$ cat src/rtl/scan_pkg.sv
// Shared types and sizes for the channel scan sequencer.
package scan_pkg;
  localparam int N_CH  = 16;
  localparam int SEL_W = 4;
  localparam int CNT_W = 5;

  typedef enum logic [1:0] {
    IDLE  = 2'd0,
    SEEK  = 2'd1,
    DWELL = 2'd2,
    DONE  = 2'd3
  } state_e;
endpackage

$ cat src/rtl/scan_seq_4b_prio_enc16.sv
// Lowest-set-bit priority encoder over the 16 channel request bits.
import scan_pkg::*;

module prio_enc16 (
  input  logic [N_CH-1:0]  vec_i,
  output logic [SEL_W-1:0] idx_o,
  output logic             any_o
);
  always_comb begin
    idx_o = '0;
    any_o = |vec_i;
    // Walk downward so the lowest set bit is the last one written.
    for (int i = N_CH - 1; i >= 0; i--) begin
      if (vec_i[i]) idx_o = SEL_W'(i);
    end
  end
endmodule

$ cat src/rtl/scan_seq_4b.sv
// Scan sequencer: visits each masked channel in ascending order, holding
// sel live for dwell+1 cycles with a one-cycle break between channels.
import scan_pkg::*;

module scan_seq_4b #(
  parameter int DWELL_W = 4
) (
  input  logic               clk,
  input  logic               rst,
  input  logic               start,
  input  logic               stop,
  input  logic [N_CH-1:0]    mask,
  input  logic [DWELL_W-1:0] dwell,
  output logic [SEL_W-1:0]   sel,
  output logic               sel_valid,
  output logic               busy,
  output logic               done,
  output logic [CNT_W-1:0]   ch_count
);
  state_e               state_q;
  logic [N_CH-1:0]      pending_q;
  logic [DWELL_W-1:0]   dwell_q;
  logic [DWELL_W-1:0]   cnt_q;
  logic [SEL_W-1:0]     sel_q;
  logic                 sel_valid_q;
  logic                 done_q;
  logic [CNT_W-1:0]     ch_count_q;

  logic [SEL_W-1:0]     nxt_idx;
  logic                 nxt_any;

  prio_enc16 u_enc (
    .vec_i (pending_q),
    .idx_o (nxt_idx),
    .any_o (nxt_any)
  );

  always_ff @(posedge clk) begin
    if (rst) begin
      state_q     <= IDLE;
      pending_q   <= '0;
      dwell_q     <= '0;
      cnt_q       <= '0;
      sel_q       <= '0;
      sel_valid_q <= 1'b0;
      done_q      <= 1'b0;
      ch_count_q  <= '0;
    end else begin
      done_q <= 1'b0;
      case (state_q)
        IDLE: begin
          if (start) begin
            pending_q  <= mask;
            dwell_q    <= dwell;
            ch_count_q <= '0;
            state_q    <= SEEK;
          end
        end
        SEEK: begin
          if (stop || !nxt_any) begin
            sel_valid_q <= 1'b0;
            done_q      <= 1'b1;
            state_q     <= DONE;
          end else begin
            sel_q       <= nxt_idx;
            pending_q   <= pending_q & ~(N_CH'(1) << nxt_idx);
            sel_valid_q <= 1'b1;
            cnt_q       <= dwell_q;
            ch_count_q  <= ch_count_q + CNT_W'(1);
            state_q     <= DWELL;
          end
        end
        DWELL: begin
          // Abort wins over normal expiry so the channel is dropped at once.
          if (stop) begin
            sel_valid_q <= 1'b0;
            done_q      <= 1'b1;
            state_q     <= DONE;
          end else if (cnt_q != '0) begin
            cnt_q <= cnt_q - DWELL_W'(1);
          end else begin
            sel_valid_q <= 1'b0;
            state_q     <= SEEK;
          end
        end
        DONE: state_q <= IDLE;
        default: state_q <= IDLE;
      endcase
    end
  end

  assign sel       = sel_q;
  assign sel_valid = sel_valid_q;
  assign busy      = (state_q == SEEK) || (state_q == DWELL);
  assign done      = done_q;
  assign ch_count  = ch_count_q;
endmodule

$ cat config.mk
export PLATFORM = asap7
export DESIGN_NAME = scan_seq_4b
export DESIGN_NICKNAME = d
export VERILOG_FILES = /design/src/rtl/scan_pkg.sv /design/src/rtl/scan_seq_4b_prio_enc16.sv /design/src/rtl/scan_seq_4b.sv
export SDC_FILE = /design/constraint.sdc
export NUM_CORES = 1
export LEC_CHECK = 0
export CAP_MARGIN = 40
export CORE_AREA = 1 1 9 9.2
export CORNER = TC
export CTS_CLUSTER_DIAMETER = 15
export DETAILED_ROUTE_END_ITERATION = 7
export DIE_AREA = 0 0 10 10.2
export DONT_BUFFER_PORTS = 1
export PLACE_DENSITY = 0.67
export RECOVER_POWER = 25
export SLEW_MARGIN = 20
export SYNTH_ARGS = -nofsm -noshare
export SYNTH_HDL_FRONTEND = slang
export SYNTH_SLANG_ARGS = --single-unit
$ cat constraint.sdc
# times in ps, capacitances in fF
create_clock -name clk -period 270 [get_ports clk]
set_input_delay 13.5 -clock clk [delete_from_list [all_inputs] [get_ports clk]]
set_output_delay 13.5 -clock clk [all_outputs]
set_load 5 [all_outputs]
==> results of run 1 <==
==> power groups by stage <==
stage                     Combinational (µW)  Sequential (µW)  Clock, µW
after floorplan                          146              203          0
after global placement                   187              199          0
after detailed placement                 187              199          0
after CTS                                208              192       87.7
after global routing                     223              193       91.1
final                                    214              192       85.9
==> layout make-up <==
class / instances / area share (%)
clock buffers: 7 / 1.394
clock inverters: 1 / 0.1835
inverters: 37 / 4.147
multi-input cells: 171 / 43.23
flip-flops and latches: 37 / 27.16
well taps: 60 / 4.404
repair buffers: 90 / 19.49
==> sequential cells by signal (all words and copies together), names as in the netlist <==
signal     cells
cnt_q          4
pending_q     16
ch_count       5
state_q        2
dwell_q        4
sel            4
sel_valid      1
done           1
==> metrics by stage <==
stage | setup slack (ps) | util, % | power, µW | setup TNS [ps] | cells
global placement | -4.187 | 54.04 | 386.4 | -29.26 | 343
global route | -14.35 | 61.79 | 506.9 | -152.8 | 403
finish | -8.116 | 61.79 | 492.0 | -47.07 | 403
detailed placement | -8.010 | 54.04 | 386.9 | -55.25 | 343
floorplan | -26.65 | - | 348.7 | -300.6 | 259
CTS | -7.285 | 60.50 | 487.4 | -36.66 | 394
==> cells in the mapped netlist <==
master	n	area [µm²]
AND4x2	1	0.1166
OA211x2	15	1.750
NAND3x1	1	0.1604
OAI21x1	6	0.6998
AND4x1	6	0.6124
XNOR2x2	1	0.1604
OR3x1	18	1.575
OR4x2	1	0.1166
OA21x2	17	1.735
AO21x1	20	1.750
BUFx6f	2	0.2916
INVx1	36	1.575
BUFx2	10	0.7290
DFFHQNx1	37	10.79
NOR2x1	12	1.050
BUFx3	1	0.08748
AND2x2	9	0.7873
INVx2	1	0.05832
AOI22x1	1	0.1458
BUFx12f	1	0.2624
OR2x2	7	0.6124
AO32x1	5	0.5832
NAND2x1	17	1.487
AND3x2	5	0.5103
OR4x1	5	0.5103
AOI21x1	6	0.6998
AO221x1	4	0.5832
AND3x1	11	0.9623
AO22x1	3	0.3937
==> cells by family (layout without fill, tap and decap cells) <==
group	count (synthesis)	in the layout	share of synthesized area (%)
xor+xnor	1	1	0.5208
compound gates	77	77	27.08
flops	37	37	35.04
simple gates	93	93	27.60
buf+inv	51	135	9.754
==> worst register-to-register path: stages, from the launching register on <==
cell      delay [ps]
DFFHQNx1          69
AND4x1            39
AND4x1            37
OR2x2             30
BUFx6f            24
OA21x2            24
OR3x1             16
AND3x2            27
==> layer usage <==
metal	GRT usage [%]	routed length (µm)
M2	19.37	280
M3	16.62	323
M4	2.885	68
M5	2.571	24
M6	0	0
M7	0	0
==> final timing paths <==
path	from	endpoint	slack, ps	cells after the start
worst min-delay path	rst	pending_q[0]	-54	1
worst max register to register	pending_q[13]	pending_q[6]	-8	7
worst min register to register	ch_count[3]	ch_count[3]	61	1
worst max-delay path	pending_q[13]	pending_q[6]	-8	7
==> repair_timing <==
| item | CTS | global route |
|---|---|---|
| endpoints found under the hold margin | 32 | 17 |
| gates resized for setup | 8 | 5 |
| setup buffers | 7 | 4 |
| pin swaps | 3 | 8 |
| hold buffers | 36 | 5 |
| setup endpoints to repair | 17 | 24 |
==> cell usage in the layout, fill, tap and decap left out, drive strengths merged <==
| master | Yosys | layout |
|---|---|---|
| AO32 | 5 | 5 |
| INV | 37 | 38 |
| OA21 | 17 | 17 |
| OR3 | 18 | 18 |
| DFFHQN | 37 | 37 |
| AO221 | 4 | 4 |
| XNOR2 | 1 | 1 |
| AO21 | 20 | 20 |
| AOI22 | 1 | 1 |
| AND2 | 9 | 9 |
| AND4 | 7 | 7 |
| OR2 | 7 | 7 |
| NAND2 | 17 | 17 |
| NAND3 | 1 | 1 |
| OA211 | 15 | 15 |
| OR4 | 6 | 6 |
| BUF | 14 | 97 |
| AND3 | 16 | 16 |
| OAI21 | 6 | 6 |
| AO22 | 3 | 3 |
| NOR2 | 12 | 12 |
| AOI21 | 6 | 6 |
==> results.cfg, run 1 <==
[timing]
fin_skew_ps = 5.271
holdWs_ps = -54.31
slew_viol_final = 0
hold_viol = 14
setup-violations-final = 10
maxSlewHeadroom_pct = 44.54
rsz0062_at_grt = yes
fmax_ghz = 3.596
worstMarginPinSlew_ps = 177.5
fin_crit_ps = 278.1
worst_slack_ps = -8.116
fin_crit_sh_pct = 103.0

[routing]
vias = 2603
routed_wl_um = 696
post_drt_wl_per_cell_um = 1.727
drt-vias-per-instance = 6.459
drt_iter0_markers = 64
post-route-drc-count = 0
antenna_left = 0
drtPass1Iterations = 4

[synth]
synth_nets = 283
synth.distinct_cells = 29
postSynthAreaPerCell_um2 = 0.1189
ys_seq_area_share_pct = 35.04
ys_warn_count = 1
syn_area_um2 = 30.79
synth-seq-cells = 37
syn_inst = 259

[grt]
grt_use_total_pct = 8.527
grt_pass1_vias = 2386
overflow = 0
grt_start_max_net_pins = 28
grt_pass1_wl_um = 1096

[worst_setup_path]
critPathMostFrequentCell = AND4x1
path_max_fanout = 9
critPathKind = flop to flop
cp-end-kind = flop
max_stage_delay_ps = 69
crit_buf_inv = 1
cpMaxStageDelayCell = DFFHQNx1
crit_chain = AND4x1 -> AND4x1 -> OR2x2 -> BUFx6f -> OA21x2 -> OR3x1 -> AND3x2
critPathArrivalTime_ps = 318
worstSetupStartpointType = flop
cp_top_family = simple AND/OR/NAND/NOR gates
worstPathRequired_ps = 310

[power]
switching_share_pct = 34.13
clock_power_share_pct = 17.5
powerDensity_nw_per_um2 = 12380
p_leak_uw = 0.03845
vdd_ir_drop_max_mv = 2.547
p_seq_share_pct = 39.1
power_switching_uw = 167.9
p_comb_share_pct = 43.4
internal_power_uw = 324.1

[place]
gp_congestion = 0.5565
numPortBuffers = 0
placed_cell_area_um2 = 34.74
hpwl_um = 494.2

[finish]
ff_latch_area_um2 = 10.79
fin_area_um2 = 39.73
nets = 366
area_growth_pct = 29.02
multi_input_comb_area_um2 = 17.18
antennaDiodeCount = 0
n_fill_cell = 355
layout-drive-gt1-share_pct = 47.23

[status]
status = finished, violations left
violations = negative hold slack, negative setup slack

[clocking]
htreeDepth = 2
clock_sinks = 37
cts_root_buf = BUFx2
cts_max_path_buffers = 2
cts_tree = done
clkSlewWorstSetupHoldPaths_ps = 36
clk_latency_ps = 54
cts_buffers = 5

[floorplan]
fp.dieArea_um2 = 102.0
coreArea_um2 = 64.30
rows = 30
io_pins = 36
die_h_um = 10.20
die_w_um = 10
initial_utilization_pct = 47.89

[worst_hold_path]
hold_path.class = input port to flop

[run]
maxCapViolations = 0
Note: power is estimated with default switching activity, not from simulation.
==> inputs of run 2 (changes only) <==
- CELL_PAD_IN_SITES_DETAIL_PLACEMENT: unset -> 1
- CELL_PAD_IN_SITES_GLOBAL_PLACEMENT: unset -> 2
- CORE_AREA: 1 1 9 9.2 -> 1 1 10.4 10.6
- DIE_AREA: 0 0 10 10.2 -> 0 0 11.4 11.6
- PLACE_DENSITY: 0.67 -> 0.74
==> results.cfg, run 2 (synthesis gave the netlist of run 1 again) <==
[worst_setup_path]
cp-end-kind = flop
crit_buf_inv = 1
r2r-end = ch_count[4]
rr_worst_depth = 8
crit_chain = AND4x1 -> AND4x1 -> BUFx3 -> OA21x2 -> OR4x2 -> NOR2x1 -> XNOR2x2 -> AND2x2
crit-reg2reg-launch = pending_q[15]
critPathMostFrequentCell = AND4x1
critPathArrivalTime_ps = 329
ff2ff_setup_slack_ps = -16
cp_top_family = simple AND/OR/NAND/NOR gates
worstPathRequired_ps = 313
cpMaxStageDelayCell = DFFHQNx1
critPathKind = flop to flop
path_max_fanout = 3
max_stage_delay_ps = 68
worstSetupStartpointType = flop

[finish]
n_fill_cell = 619
instances_no_fill = 429
layout-drive-gt1-share_pct = 50.14
final_common_cell = BUFx2
top_register = pending_q
area_growth_pct = 34.37
largest_reg_flops = 16
final_cell_mix = BUFx2, BUFx3, DFFHQNx1
nets = 382
antennaDiodeCount = 0

[clocking]
cts_tree = done
clk_latency_ps = 55
clock_sinks = 37
cts_buffers = 5
clkSlewWorstSetupHoldPaths_ps = 39
htreeDepth = 2
cts_root_buf = BUFx2
cts_max_path_buffers = 2

[timing]
fmax_ghz = 3.495
fin_skew_ps = 5.319
setup-violations-final = 13
fin_crit_ps = 286.1
slew_viol_final = 0
rsz0062_at_grt = yes
worst_slack_ps = -16.15
hold_viol = 0
fin_crit_sh_pct = 106.0
maxSlewHeadroom_pct = 61.54
worstMarginPinSlew_ps = 123.1

[worst_hold_path]
hp-start = mask[11]
hold_path.class = input port to flop
min_to = pending_q[11]
min_path_cells = 3

[grt]
grt_pass1_vias = 2729
grt_use_total_pct = 7.725
grt_start_max_net_pins = 21
overflow = 0
grt_pass1_wl_um = 1312

[floorplan]
coreArea_um2 = 88.28
fp.dieArea_um2 = 132.2
die_h_um = 11.60
rows = 35
die_w_um = 11.40
io_pins = 36
initial_utilization_pct = 34.88

[routing]
drt_iter0_markers = 51
antenna_left = 0
post_drt_wl_per_cell_um = 1.993
drtPass1Iterations = 3
drt-vias-per-instance = 6.578
post-route-drc-count = 0
routed_wl_um = 855
vias = 2822

[status]
status = finished, violations left
violations = negative setup slack

[place]
dp.cells = 351
hpwl_um = 584.3
gp_congestion = 0.5523
preCtsSetupSlack_ps = -18.23
numPortBuffers = 0

[power]
p_leak_uw = 0.03961
finalPower_uw = 521.1
powerDensity_nw_per_um2 = 12590
vdd_ir_drop_max_mv = 2.585

[run]
maxCapViolations = 0
==> run 2: final cells by class <==
cell class,count,area [µm²],share of cell area (%)
clock buffer,7,0.5540,1.339
clock inverter,1,0.07290,0.1762
inverter,37,1.677,4.052
multi-input combinational,172,17.48,42.25
sequential,37,10.79,26.07
tap,70,2.041,4.933
timing repair buffer,105,8.763,21.18
==> run 2: repair_timing <==
action                     CTS  global route
cloned                       0             1
setup buffers                4            10
pin swaps                    6            20
setup endpoints to repair   26            28
hold buffers                54             1
resized for setup            2            20
hold endpoints to repair    32             1
==> run 2: worst reg2reg max path, stage by stage, from the launching register on <==
cell      delay (ps)
DFFHQNx1          68
AND4x1            40
AND4x1            35
BUFx3             21
OA21x2            25
OR4x2             22
NOR2x1            13
XNOR2x2           31
AND2x2            19
==> run 2: stage by stage <==
step / utilization, % / setup TNS [ps] / hold WS [ps] / instance area, µm²
finish: 46.87 / -62.91 / 1.198 / 41.38
global route: 46.87 / -171.1 / -0.4592 / 41.38
CTS: 44.87 / -67.54 / 0.7039 / 39.61
detailed placement: 39.22 / -157.2 / 10.42 / 34.63
global placement: 39.22 / -70.20 / 10.43 / 34.63
floorplan: - / -300.6 / 20.13 / 30.82
==> run 2: worst max-delay path by stage <==
| stage | from | end | slack, ps | cells past startpoint |
|---|---|---|---|---|
| floorplan | pending_q[0] | pending_q[10] | -27 | 8 |
| global route | pending_q[15] | ch_count[4] | -20 | 8 |
| CTS | pending_q[15] | ch_count[4] | -10 | 8 |
| global placement | pending_q[10] | ch_count[3] | -12 | 8 |
| detailed placement | pending_q[10] | ch_count[4] | -18 | 8 |
| finish | pending_q[15] | ch_count[4] | -16 | 8 |
==> run 2: layer usage <==
layer  global-route usage, %  wire, µm  part of all wire, %
M2                     17.05       347                   41
M3                     16.21       421                   49
M4                     2.187        62                  7.3
M5                     1.900        24                  2.8
M6                         0         0                    0
M7                         0         0                    0
==> run 2: power by group <==
part / switching, µW / internal, µW / leakage, µW
logic: 114 / 124 / 0.0307
clock network: 60.0 / 30.8 / 0.000622
registers: 9.39 / 183 / 0.00825
